--- src/rtl/syn_gpu_anti_alias.sv ---
// Anti-alias stage: blends each incoming pixel with the framebuffer pixel by
// distance weight (read-modify-write through the pixel gateway); d==0 writes directly.
module syn_gpu_anti_alias #(
  parameter int X_W        = 10,
  parameter int Y_W        = 9,
  parameter int LUM_W      = 4,
  parameter int CHRM_W     = 2,
  parameter int DIST_W     = 4,
  parameter int RD_TIMEOUT = 255
) (
  input  logic                      clk_ir,
  input  logic                      rst_sync_l,
  input  logic                      en,
  input  logic                      err_clr,
  input  logic [LUM_W+2*CHRM_W-1:0] in_pxl,
  input  logic                      in_pxl_wr_valid,
  input  logic                      in_pxl_rd_valid,
  input  logic [X_W-1:0]            in_posx,
  input  logic [Y_W-1:0]            in_posy,
  input  logic [DIST_W-1:0]         in_dist,
  input  logic [DIST_W-1:0]         in_norm,
  output logic                      in_ready,
  output logic [LUM_W+2*CHRM_W-1:0] gw_tx_pxl,
  output logic                      gw_tx_wr_valid,
  output logic                      gw_tx_rd_valid,
  output logic [X_W-1:0]            gw_tx_posx,
  output logic [Y_W-1:0]            gw_tx_posy,
  input  logic                      gw_tx_ready,
  input  logic [LUM_W+2*CHRM_W-1:0] gw_rx_pxl,
  input  logic                      gw_rx_rd_valid,
  output logic                      gw_rx_ready,
  output logic                      busy,
  output logic                      err_timeout
);

  localparam int PXL_W = LUM_W + 2*CHRM_W;
  localparam int CNT_W = $clog2(RD_TIMEOUT + 1);

  typedef enum logic [2:0] {IDLE, RD_REQ, RD_WAIT, BLEND, WR} state_t;

  state_t             state_reg;
  logic [PXL_W-1:0]   pxl_reg;
  logic [PXL_W-1:0]   old_reg;
  logic [DIST_W-1:0]  dist_reg;
  logic [CNT_W-1:0]   cnt_reg;
  logic [PXL_W-1:0]   tx_pxl_reg;
  logic [X_W-1:0]     posx_reg;
  logic [Y_W-1:0]     posy_reg;
  logic               wr_valid_reg;
  logic               rd_valid_reg;
  logic               rx_ready_reg;
  logic               busy_reg;
  logic               err_reg;
  logic [DIST_W:0]    w_new;
  logic [PXL_W-1:0]   blend_pxl;
  logic               unused_inputs;

  assign unused_inputs = ^{in_pxl_rd_valid, in_norm};

  // Weight of the new pixel: 2^DIST_W - d (needs one extra bit for d==0)
  assign w_new = {1'b1, {DIST_W{1'b0}}} - {1'b0, dist_reg};

  // Channel 0 is lum (MSBs), 1 is cb, 2 is cr
  for (genvar gi = 0; gi < 3; gi++) begin : g_ch
    localparam int CW  = (gi == 0) ? LUM_W : CHRM_W;
    localparam int LSB = (gi == 0) ? 2*CHRM_W : ((gi == 1) ? CHRM_W : 0);
    localparam int MW  = CW + DIST_W + 1;
    logic [MW-1:0] mix;
    assign mix = MW'(pxl_reg[LSB +: CW]) * MW'(w_new)
               + MW'(old_reg[LSB +: CW]) * MW'(dist_reg);
    assign blend_pxl[LSB +: CW] = CW'(mix >> DIST_W);
  end

  always_ff @(posedge clk_ir or negedge rst_sync_l) begin
    if (!rst_sync_l) begin
      state_reg    <= IDLE;
      pxl_reg      <= '0;
      old_reg      <= '0;
      dist_reg     <= '0;
      cnt_reg      <= '0;
      tx_pxl_reg   <= '0;
      posx_reg     <= '0;
      posy_reg     <= '0;
      wr_valid_reg <= 1'b0;
      rd_valid_reg <= 1'b0;
      rx_ready_reg <= 1'b0;
      busy_reg     <= 1'b0;
      err_reg      <= 1'b0;
    end else begin
      // A timeout later in this block overrides the clear
      if (err_clr) err_reg <= 1'b0;
      case (state_reg)
        IDLE: begin
          if (en && in_pxl_wr_valid) begin
            pxl_reg  <= in_pxl;
            posx_reg <= in_posx;
            posy_reg <= in_posy;
            dist_reg <= in_dist;
            busy_reg <= 1'b1;
            if (in_dist == '0) begin
              tx_pxl_reg   <= in_pxl;
              wr_valid_reg <= 1'b1;
              state_reg    <= WR;
            end else begin
              rd_valid_reg <= 1'b1;
              state_reg    <= RD_REQ;
            end
          end
        end
        RD_REQ: begin
          if (gw_tx_ready) begin
            rd_valid_reg <= 1'b0;
            rx_ready_reg <= 1'b1;
            cnt_reg      <= '0;
            state_reg    <= RD_WAIT;
          end
        end
        RD_WAIT: begin
          if (gw_rx_rd_valid) begin
            old_reg      <= gw_rx_pxl;
            rx_ready_reg <= 1'b0;
            state_reg    <= BLEND;
          end else if (cnt_reg == CNT_W'(RD_TIMEOUT)) begin
            old_reg      <= '0;
            err_reg      <= 1'b1;
            rx_ready_reg <= 1'b0;
            state_reg    <= BLEND;
          end else begin
            cnt_reg <= cnt_reg + 1'b1;
          end
        end
        BLEND: begin
          tx_pxl_reg   <= blend_pxl;
          wr_valid_reg <= 1'b1;
          state_reg    <= WR;
        end
        WR: begin
          if (gw_tx_ready) begin
            wr_valid_reg <= 1'b0;
            busy_reg     <= 1'b0;
            state_reg    <= IDLE;
          end
        end
        default: state_reg <= IDLE;
      endcase
    end
  end

  assign in_ready       = (state_reg == IDLE) && en;
  assign gw_tx_pxl      = tx_pxl_reg;
  assign gw_tx_wr_valid = wr_valid_reg;
  assign gw_tx_rd_valid = rd_valid_reg;
  assign gw_tx_posx     = posx_reg;
  assign gw_tx_posy     = posy_reg;
  assign gw_rx_ready    = rx_ready_reg;
  assign busy           = busy_reg;
  assign err_timeout    = err_reg;

endmodule

--- config.mk ---
export PLATFORM = asap7
export DESIGN_NAME = syn_gpu_anti_alias
export DESIGN_NICKNAME = d
export VERILOG_FILES = /design/src/rtl/syn_gpu_anti_alias.sv
export SDC_FILE = /design/constraint.sdc
export NUM_CORES = 1
export LEC_CHECK = 0
export ABC_AREA = 1
export BUFFER_PORTS_ARGS = -buffer_cell BUFx2_ASAP7_75t_R
export CAP_MARGIN = 20
export CORE_MARGIN = 1.5
export CORE_UTILIZATION = 30
export CORNER = WC
export DETAILED_ROUTE_END_ITERATION = 8
export PLACE_DENSITY = 0.61
export SYNTH_ARGS = -nofsm -noshare
export SYNTH_HDL_FRONTEND = slang
export SYNTH_SLANG_ARGS = --single-unit
--- constraint.sdc ---
# times in ps, capacitances in fF
create_clock -name clk_ir -period 2920 [get_ports clk_ir]
set_input_delay 438 -clock clk_ir [delete_from_list [all_inputs] [get_ports clk_ir]]
set_output_delay 438 -clock clk_ir [all_outputs]
set_load 5 [all_outputs]
# Word level (Yosys, flattened, before mapping)
# Index checks and enable logic that the tools add are counted.
# op_classes
n_addsub	5
n_mul	6
n_eq_ne	13
n_mux	33
reduce_logical	19
# op_table
cell	count
two-way mux 8 bit	7
case mux 8 bit (2 select lines)	2
two-way mux 3 bit	6
AND reduction 4 bit	4
case mux 3 bit (5 select lines)	1
inequality test 2 bit, second input constant	7
two-way mux 1 bit	13
adder 6 bit	2
multiplier 2 x 4 -> 6 bit	2
multiplier 2 x 5 -> 6 bit	2
nonzero test 2 bit	5
AND reduction 3 bit	3
adder 8 x 1 -> 8 bit, second input constant	1
adder 8 bit	1
== test 8 bit, second input constant	1
multiplier 4 x 4 -> 8 bit	1
multiplier 4 x 5 -> 8 bit	1
== test 3 x 2 -> 1 bit, second input constant	2
case mux 1 bit (2 select lines)	3
subtractor 5 x 4 -> 5 bit, first input constant	1
logical NOT 4 bit	1
AND reduction 2 bit	2
== test 3 x 1 -> 1 bit, second input constant	1
== test 3 bit, second input constant	1
other kinds (5)	6
# totals
register_bits	63
input_bits	51
output_inout_bits	33
elab_cells	89

# Longest topological paths before layout
# Gate-level depths: netlist of run 1.
# depth
depth_word	4
depth_mapped	20
mapped_depth_nobuf	19

# Worst setup path after synthesis of run 1
# No wires, ideal clock.
# synth_path
kind	register to register
startpoint	register dist_reg[3]
endpoint	register tx_pxl_reg[6] (netlist: gw_tx_pxl[6])
t_arrival_ps	917.4
required_time_ps	2882.6
slack_ps	1965.2
stages_incl_launch_ff	20
path_buffers	0
period_less_slack_ps	954.8
path_cell_list	DFFASRHQNx1 -> INVx1 -> AOI21x1 -> NOR2x1 -> NOR2x1 -> AO21x1 -> AND2x2 -> FAx1 -> INVx1 -> FAx1 -> INVx1 -> FAx1 -> XOR2x2 -> AND2x2 -> INVx1 -> OA21x2 -> INVx1 -> OAI21x1 -> AOI21x1 -> OAI21x1
# synth_via
elab_chain_len	4
elab_cells_between_ends	5
# synth_lines
item	line_no	text
from (decl)	44	logic [DIST_W-1:0] dist_reg;
from (signal assigned)	98	dist_reg <= in_dist;
subtractor 5 x 4 -> 5 bit	61	assign w_new = {1'b1, {DIST_W{1'b0}}} - {1'b0, dist_reg};
multiplier 4 x 5 -> 8 bit	69	assign mix = MW'(pxl_reg[LSB +: CW]) * MW'(w_new)
adder 8 bit (*)	70	+ MW'(old_reg[LSB +: CW]) * MW'(dist_reg);
case mux 8 bit (2 select lines) (*)	92	case (state_reg)
to (signal assigned)	101	tx_pxl_reg <= in_pxl;
to (signal assigned)	133	tx_pxl_reg <= blend_pxl;
to (decl)	46	logic [PXL_W-1:0] tx_pxl_reg;
# Every way passes the cells marked *; elsewhere a longest branch is shown, timed or not.
# A chain may end at the register's enable or synchronous reset.

# Worst setup path in the final report of run 1
# layout_path
startpoint	register dist_reg[1]
endpoint	register tx_pxl_reg[6] (netlist: gw_tx_pxl[6])
# The elaborated chain is that of the path after synthesis.

==> flow_metrics.env, run 1 <==
export IMPL_num_rows=55
export IMPL_path_class="register to register"
export IMPL_die_area_um2=329
export IMPL_fin_crit_sh_pct=37.1
export IMPL_clockRootBuffer="BUFx4"
export IMPL_min_delay_start="gw_tx_pxl[4]"
export IMPL_gp_routability_congestion=0.533
export IMPL_hpwl_um=1120
export IMPL_fin_util_pct=36.1
export IMPL_rr_startpoint="dist_reg[1]"
export IMPL_grt_max_degree=52
export IMPL_cp_start_kind="register"
export IMPL_largest_reg_flops=10
export IMPL_path_common_cell="INVx1"
export IMPL_clk_pin_slew_ps=37
export IMPL_synth_cell_types=39
export IMPL_yosysTopAreaCell="DFFASRHQNx1"
export IMPL_syn_inst=542
export IMPL_slowest_delay_ps=114
export IMPL_postRouteAntennaNets=0
export IMPL_numCtsBuffers=9
export IMPL_busiest_layer="M2"
export IMPL_synth_seq_cells=63
export IMPL_cp_max_fo=15
export IMPL_skew_ps=6.91
export IMPL_slew_headroom_pct=27.0
export IMPL_slew_violations=0
export IMPL_synth_ff_type="DFFASRHQNx1"
export IMPL_hold_viol_final=0
export IMPL_grt_use_total_pct=5.46
export IMPL_fmax_mhz=924
export IMPL_yosysSeqAreaShare_pct=34.8
export IMPL_holdPathStages=1
export IMPL_vias_per_cell=6.11
export IMPL_portBuffers=78
export IMPL_first_global_vias=4463
export IMPL_path_depth=20
export IMPL_path_buf_inv=5
export IMPL_setup_viol=0
export IMPL_fp_dieW_um=18.1
export IMPL_crit_family="adder cells"
export IMPL_placed_cells=776
export IMPL_setup_ws_ps=1838
export IMPL_hold_class="register to register"
export IMPL_synth_top_cells_by_area="DFFASRHQNx1 (35%), NOR2x1 (12%), INVx1 (6.9%)"
export IMPL_cp_data_arrival_time_ps=1145
export IMPL_r2r_cells=20
export IMPL_finalSetupTns_ps=0
export IMPL_critPathSlowestCell="FAx1"
export IMPL_clk_latency_ps=95
export IMPL_grt_pass1_wl_um=2270
export IMPL_start_util_pct=30.7
export IMPL_worstPathCellList="BUFx2 -> NAND2x2 -> NOR3x1 -> NOR2x1 -> NOR2x1 -> AO21x1 -> AND2x2 -> FAx1 -> INVx1 -> FAx1 -> INVx1 -> FAx1 -> XOR2x2 -> AND2x2 -> INVx1 -> OA21x2 -> INVx1 -> OAI21x1 -> AOI21x1 -> OAI21x1"
export IMPL_vias=4840
export IMPL_routedWlPerCell_um=1.82
export IMPL_synth_area_per_cell_um2=0.127
export IMPL_synthMostInstantiatedCell="INVx1"
export IMPL_drc=0
export IMPL_area_delta_synth_final_pct=17.7
export IMPL_cp_end_kind="register"
export IMPL_cap_violations=0
export IMPL_first_iter_violations=117
export IMPL_grt_use_m4_pct=2.45
export IMPL_clockBufferDepth=2
export IMPL_n_antenna_cell=0
export IMPL_coreArea_um2=224
export IMPL_postCtsSetupBuffers=0
export IMPL_setup_worst_path_start="dist_reg[1]"
export IMPL_post_place_ws_ps=1838
export IMPL_cts_resized=0
export IMPL_yosys_warnings=1
export IMPL_drt_wl_total_um=1440
export IMPL_synth_top_cell_area_share_pct=34.8
export IMPL_die_y_um=18.1
export IMPL_finalCriticalPeriod_ps=1082
export IMPL_drive_gt1_share_pct=26.1
export IMPL_htree_levels=3
export IMPL_synth_area_um2=68.6
export IMPL_rsz0062_at_grt="false"
export IMPL_cts_num_sinks=63
export IMPL_cts_tree="done"
export IMPL_async_reset_ff_share_pct=100
export IMPL_synth_common_cells="INVx1 (108), NOR2x1 (94), DFFASRHQNx1 (63)"
export IMPL_use_m3_pct=10.1
export IMPL_ctsHoldBuffers=0
export IMPL_max_slew_worst_pin_slew_ps=234
export IMPL_cp_required_ps=2983
export IMPL_firstDrtPassIters=4
export IMPL_fin_cells=792
export IMPL_status="complete, no violations"
export IMPL_grt_ovfl_total=0
export IMPL_fin_nets=749
export IMPL_io_pins=84
export IMPL_gr_usage_m2_pct=12.5
worst register-to-register path, stage delays in order (launching register included):
cell and delay [ps]:
DFFASRHQNx1 103, BUFx2 79, NAND2x2 63, NOR3x1 40, NOR2x1 76, NOR2x1 34, AO21x1 39, AND2x2 34
FAx1 107, INVx1 28, FAx1 87, INVx1 26, FAx1 114, XOR2x2 57, AND2x2 35, INVx1 13
OA21x2 41, INVx1 20, OAI21x1 15, AOI21x1 20, OAI21x1 22
path summary, 6_finish.rpt:
check / slack [ps] / end
worst max-delay path: 1838 / gw_tx_pxl[6]
worst min-delay path: 83 / gw_tx_pxl[4]
worst max register to register: 1838 / gw_tx_pxl[6]
worst min register to register: 83 / gw_tx_pxl[4]
max in group asynchronous: 2369 / gw_tx_wr_valid
min in group asynchronous: 365 / gw_tx_posy[6]
placed cells by master (no fill, tap or decap), types with 2 or more instances in the layout:
master,n
DFFASRHQNx1,63
OA21x2,6
AO22x1,15
BUFx4,9
BUFx3,2
INVx1,108
AND4x1,3
INVx5,3
AND3x1,9
XOR2x2,23
AO32x1,6
OAI21x1,16
NAND2x2,4
AND2x2,25
NAND2x1,22
MAJx2,2
OR3x1,7
NAND3x1,4
AO21x1,52
AOI211x1,2
AOI21x1,10
BUFx2,82
FAx1,21
OA211x2,6
NOR2x2,2
NOR2x1,94
XNOR2x2,2
INVx3,4
OAI22x1,5
TIEHIx1,63
layout make-up:
cell class / instances / area, um2
Clock buffer: 9 / 0.919
Clock inverter: 7 / 0.889
Fill cell: 1095 / 143
Inverter: 112 / 5.02
Multi-Input combinational cell: 344 / 37.9
Sequential cell: 63 / 23.9
Tap cell: 110 / 3.21
Tie cell: 63 / 2.76
Timing Repair Buffer: 84 / 6.15
layer usage:
| metal | up-vias | wire, um |
|---|---|---|
| M7 | - | 0 |
| M6 | 0 | 0 |
| M5 | 0 | 54 |
| M4 | 61 | 154 |
| M3 | 240 | 666 |
| M2 | 2687 | 563 |
| M1 | 1852 | - |
kinds of logic (layout without fill, tap and decap cells):
logic type,Yosys count,after routing,synth area share [%]
buffers and inverters,134,212,9.88
XOR/XNOR,26,26,6.10
AO/OA/AOI/OAI,120,120,18.8
AND/OR/NAND/NOR,175,175,23.8
adder cells (fa/ha/maj),23,23,6.63
flip-flops,63,63,34.8
other,1,63,0.0637
stage by stage:
step | hold WS (ps) | instance area [um2]
after floorplan | 79.0 | 71.4
after global placement | 82.5 | 79.0
final | 82.7 | 80.8
after global routing | 85.3 | 80.8
after detailed placement | 83.1 | 79.0
after CTS | 82.5 | 80.8
Power of run 1 is not shown: default switching activity piles up to over one toggle a cycle in this logic, so the estimate is an artifact.
==> run 2, diff against run 1 <==
--- a/config.mk
+++ b/config.mk
@@ -12,7 +12,7 @@
 export CORE_UTILIZATION = 30
 export CORNER = WC
 export DETAILED_ROUTE_END_ITERATION = 8
-export PLACE_DENSITY = 0.61
+export PLACE_DENSITY = 0.63
 export SYNTH_ARGS = -nofsm -noshare
 export SYNTH_HDL_FRONTEND = slang
 export SYNTH_SLANG_ARGS = --single-unit
==> constraint.sdc (replaced) <==
# times in ps, capacitances in fF
create_clock -name clk_ir -period 990 [get_ports clk_ir]
set_input_delay 148.5 -clock clk_ir [delete_from_list [all_inputs] [get_ports clk_ir]]
set_output_delay 148.5 -clock clk_ir [all_outputs]
set_load 5 [all_outputs]
==> run 2 against run 1 <==
  * Sequential share of layout area fell by 0.56 points
  * Final cell count up 2.4%
  * Global-route usage rose by 0.20 points
  * Register-to-register slack got worse by 1800 ps
  * Via count up 1.3%
  * Core utilization increased by 0.69 points
  * Critical path depth down 1
  * Clock skew decreased by 0.24 ps
  * Worst hold slack worse by 20 ps
  * Fmax increased by 15%
  * Non-clock buffer count increased by 19
  * Critical path type unchanged
==> flow_metrics.env, run 2 (synthesis results as in run 1) <==
export IMPL_status="complete, no violations"
export IMPL_largest_reg_flops=10
export IMPL_slew_violations=0
export IMPL_reg2reg_slack_ps=51
export IMPL_finalCriticalPeriod_ps=939
export IMPL_grt_use_m4_pct=2.58
export IMPL_clockBufferDepth=2
export IMPL_clockRootBuffer="BUFx4"
export IMPL_hold_viol_final=0
export IMPL_path_class="register to register"
export IMPL_first_iter_violations=110
export IMPL_cts_num_sinks=63
export IMPL_grt_max_degree=37
export IMPL_setup_viol=0
export IMPL_vias_per_cell=6.05
export IMPL_critPathSlowestCell="DFFASRHQNx1"
export IMPL_postRouteAntennaNets=0
export IMPL_cp_start_kind="register"
export IMPL_routedWlPerCell_um=1.85
export IMPL_n_fill_cell=1118
export IMPL_io_pins=84
export IMPL_finalSetupTns_ps=0
export IMPL_clk_latency_ps=94
export IMPL_start_util_pct=30.7
export IMPL_gp_routability_congestion=0.546
export IMPL_drive_gt1_share_pct=28.1
export IMPL_first_global_vias=4659
export IMPL_max_slew_worst_pin_slew_ps=249
export IMPL_cp_required_ps=1054
export IMPL_path_common_cell="INVx1"
export IMPL_die_area_um2=329
export IMPL_vias=4905
export IMPL_skew_ps=6.66
export IMPL_hpwl_um=1190
export IMPL_cp_data_arrival_time_ps=1003
export IMPL_cts_tree="done"
export IMPL_setup_worst_path_start="dist_reg[1]"
export IMPL_cap_violations=0
export IMPL_drc=0
export IMPL_use_m3_pct=10.6
export IMPL_drt_wl_total_um=1500
export IMPL_cp_max_fo=6
export IMPL_layout_commonest_cell="INVx1"
export IMPL_n_antenna_cell=0
export IMPL_grt_pass1_wl_um=2350
export IMPL_crit_path_end="gw_tx_pxl[6]"
export IMPL_area_delta_synth_final_pct=19.9
export IMPL_slew_headroom_pct=22.0
export IMPL_portBuffers=78
export IMPL_cp_end_kind="register"
export IMPL_mostFrequentLayoutCells="INVx1 (108), BUFx2 (100), NOR2x1 (94)"
export IMPL_r2r_cells=19
export IMPL_clk_pin_slew_ps=38
export IMPL_placed_cells=787
export IMPL_path_buf_inv=5
export IMPL_coreArea_um2=224
export IMPL_path_depth=19
export IMPL_numCtsBuffers=9
export IMPL_crit_family="adder cells"
export IMPL_multi_input_area_um2=37.9
export IMPL_firstDrtPassIters=3
export IMPL_fin_nets=768
export IMPL_htree_levels=3
export IMPL_worst_r2r_endpoint="gw_tx_pxl[6]"
export IMPL_fin_crit_sh_pct=94.8
export IMPL_fmax_mhz=1070
export IMPL_grt_use_total_pct=5.67
export IMPL_hold_class="input port to asynchronous set/reset pin"
export IMPL_slowest_delay_ps=120
export IMPL_fin_cells=811
export IMPL_worstPathCellList="NAND2x2 -> XOR2x2 -> NAND2x1 -> NOR2x1 -> INVx1 -> AND2x2 -> FAx1 -> INVx1 -> FAx1 -> INVx1 -> FAx1 -> XOR2x2 -> AND2x2 -> INVx1 -> OA21x2 -> INVx1 -> OAI21x1 -> AOI21x1 -> OAI21x1"
export IMPL_die_y_um=18.1
export IMPL_hold_ws_ps=62.9
export IMPL_rr_startpoint="dist_reg[1]"
export IMPL_busiest_layer="M2"
export IMPL_seq_area_um2=23.9
export IMPL_grt_ovfl_total=0
export IMPL_gr_usage_m2_pct=13.0
export IMPL_num_rows=55
export IMPL_fp_dieW_um=18.1
## run 2: cell count changes in the layout (fill, tap and decap cells not counted), sizes merged
cell	before	now
INV	118	117
BUF	93	113
## run 2: how the worst min path moves through the flow
stage / from / end / slack, ps / cells after the start
2_1_floorplan: gw_tx_pxl[4] / gw_tx_pxl[4] / 79 / 1
3_3_place_gp: gw_tx_pxl[4] / gw_tx_pxl[4] / 82 / 1
3_5_place_dp: gw_tx_pxl[4] / gw_tx_pxl[4] / 82 / 1
4_1_cts: rst_sync_l / gw_tx_posx[9] / 62 / 1
5_1_grt: rst_sync_l / gw_tx_posx[9] / 57 / 1
6_report: rst_sync_l / gw_tx_posx[9] / 63 / 1
## run 2: per-layer routing
layer | routed length (um) | vias up
M7 | 0 | -
M6 | 0 | 0
M5 | 51 | 0
M4 | 162 | 48
M3 | 693 | 258
M2 | 591 | 2708
M1 | - | 1891
## run 2: final cells by class
type                            instances  area share (%)
Tie cell                               63            3.35
Clock inverter                          6            1.01
Tap cell                              110            3.90
Inverter                              112            6.09
Clock buffer                           10            1.36
Multi-Input combinational cell        344            46.1
Sequential cell                        63            29.0
Timing Repair Buffer                  103            9.18
## run 2: through the flow
step	utilization [%]	area (um2)	setup WS (ps)
2_1_floorplan	-	71.4	35.2
3_3_place_gp	35.6	79.7	24.2
3_5_place_dp	35.6	79.7	16.9
4_1_cts	36.5	81.7	8.80
5_1_grt	36.8	82.3	-0.0170
6_report	36.8	82.3	51.1
## run 2: what timing repair did
item                                    4_1_cts  5_1_grt
setup buffers                                 0        8
hold endpoints to repair                      0        0
endpoints found under the setup margin        0        2
hold buffers                                  0        0
gates resized for setup                       0        1
Power of run 2 is left out for the same reason.
==> run 3, diff against run 2 <==
--- a/config.mk
+++ b/config.mk
@@ -8,6 +8,7 @@
 export ABC_AREA = 1
 export BUFFER_PORTS_ARGS = -buffer_cell BUFx2_ASAP7_75t_R
 export CAP_MARGIN = 20
+export CORE_ASPECT_RATIO = 0.9
 export CORE_MARGIN = 1.5
 export CORE_UTILIZATION = 30
 export CORNER = WC
==> run 3 against run 2 <==
  * Clock skew is 0.42 ps higher
  * Highest routed layer unchanged
  * Register-to-register slack hardly changed
  * Die area hardly changed
  * Critical path depth stayed put
  * Cell area is 0.76% lower
  * Sequential share of layout area is 0.22 points higher
  * Setup slack better by 0.92 ps
  * Via count is 0.71% higher
==> flow_metrics.env, run 3 (synthesis results as in run 1) <==
export IMPL_worst_r2r_endpoint="gw_tx_pxl[6]"
export IMPL_area_delta_synth_final_pct=19.0
export IMPL_gp_routability_congestion=0.538
export IMPL_placed_area_um2=79.7
export IMPL_coreArea_um2=224
export IMPL_fin_area_um2=81.7
export IMPL_grt_ovfl_total=0
export IMPL_mostFrequentLayoutCells="INVx1 (108), BUFx2 (99), NOR2x1 (94)"
export IMPL_grt_pass1_wl_um=2330
export IMPL_first_global_vias=4525
export IMPL_fmax_mhz=1070
export IMPL_hold_viol_final=0
export IMPL_skew_ps=7.08
export IMPL_cts_num_sinks=63
export IMPL_firstDrtPassIters=4
export IMPL_n_fill_cell=1116
export IMPL_postRouteAntennaNets=0
export IMPL_fin_crit_sh_pct=94.7
export IMPL_drc=0
export IMPL_setup_viol=0
export IMPL_htree_levels=3
export IMPL_hold_ws_ps=70.8
export IMPL_slew_violations=0
export IMPL_status="complete, no violations"
export IMPL_layout_commonest_cell="INVx1"
export IMPL_vias=4940
export IMPL_num_rows=52
export IMPL_cts_resized=0
export IMPL_wl_m3_um=670
export IMPL_n_antenna_cell=0
export IMPL_die_y_um=17.4
export IMPL_seq_area_um2=23.9
export IMPL_clk_latency_ps=93
export IMPL_grt_max_degree=64
export IMPL_hpwl_um=1180
export IMPL_cp_start_kind="register"
export IMPL_drt_wl_total_um=1480
export IMPL_clk_pin_slew_ps=35
export IMPL_fp_dieW_um=18.9
export IMPL_portBuffers=78
export IMPL_finalCriticalPeriod_ps=938
export IMPL_rsz0062_at_grt="false"
export IMPL_slew_headroom_pct=32.0
export IMPL_wl_m2_um=591
export IMPL_cp_end_kind="register"
export IMPL_path_class="register to register"
export IMPL_start_util_pct=30.7
export IMPL_die_area_um2=329
export IMPL_io_pins=84
export IMPL_wl_m4_um=163
export IMPL_cp_required_ps=1052
export IMPL_reg2reg_slack_ps=52
export IMPL_max_slew_worst_pin_slew_ps=218
export IMPL_largest_reg_flops=10
export IMPL_first_iter_violations=68
export IMPL_cp_data_arrival_time_ps=1000
export IMPL_clockBufferDepth=2
export IMPL_vias_per_cell=6.16
export IMPL_routedWlPerCell_um=1.84
export IMPL_grt_use_total_pct=5.54
export IMPL_clockRootBuffer="BUFx4"
export IMPL_finalSetupTns_ps=0
export IMPL_rr_startpoint="dist_reg[2]"
export IMPL_hold_class="input port to asynchronous set/reset pin"
export IMPL_fin_nets=765
export IMPL_cp_max_fo=6
export IMPL_r2r_cells=19
export IMPL_cap_violations=0
export IMPL_multi_input_area_um2=37.9
export IMPL_drive_gt1_share_pct=27.8
export IMPL_numCtsBuffers=9
export IMPL_cts_tree="done"
-- run 3: per-layer routing --
metal  GRT usage [%]  up-vias  share of wire [%]
M5              1.75        0                3.5
M7                 0        -                  0
M4              2.66       57                 11
M6                 0        0                  0
M1                 -     1884                  -
M3              10.2      265                 45
M2              12.6     2734                 40
-- run 3: cell type report --
type                       instances  area share [%]
inverter                         112            6.14
tap                              104            3.71
clock inverter                     4           0.411
clock buffer                      12            1.68
sequential                        63            29.2
tie                               63            3.37
timing repair buffer             100            9.00
multi-input combinational        344            46.4
-- run 3: worst max path at each step --
stage / start / cells after the start / slack, ps / end
3_3_place_gp: dist_reg[0] / 19 / 38 / gw_tx_pxl[6]
4_1_cts: dist_reg[0] / 19 / 25 / gw_tx_pxl[6]
6_report: dist_reg[2] / 19 / 52 / gw_tx_pxl[6]
2_1_floorplan: dist_reg[3] / 19 / 35 / gw_tx_pxl[6]
3_5_place_dp: dist_reg[0] / 19 / 33 / gw_tx_pxl[6]
5_1_grt: dist_reg[0] / 19 / 8 / gw_tx_pxl[6]
-- run 3: worst max-delay path, stage by stage (launching register included) --
cell and delay (ps):
DFFASRHQNx1 127, INVx4 27, XOR2x2 68, NAND2x1 28, NOR2x1 28, INVx1 25, AND2x2 38, FAx1 99
INVx1 28, FAx1 85, INVx1 28, FAx1 103, XOR2x2 56, AND2x2 35, INVx1 13, OA21x2 40
INVx1 20, OAI21x1 15, AOI21x1 20, OAI21x1 22
-- run 3: timing repair --
action / 4_1_cts / 5_1_grt
setup buffers: 0 / 4
setup endpoints to repair: 0 / 1
hold buffers: 0 / 0
-- run 3: stage by stage --
stage               setup WS, ps  instances  util, %
finish                      52.0        802     36.5
global route                7.87        802     36.5
CTS                         25.2        798     36.4
detailed placement          32.7        782     35.6
global placement            37.6        782     35.6
floorplan                   35.2        604        -
Power of run 3 is left out for the same reason.
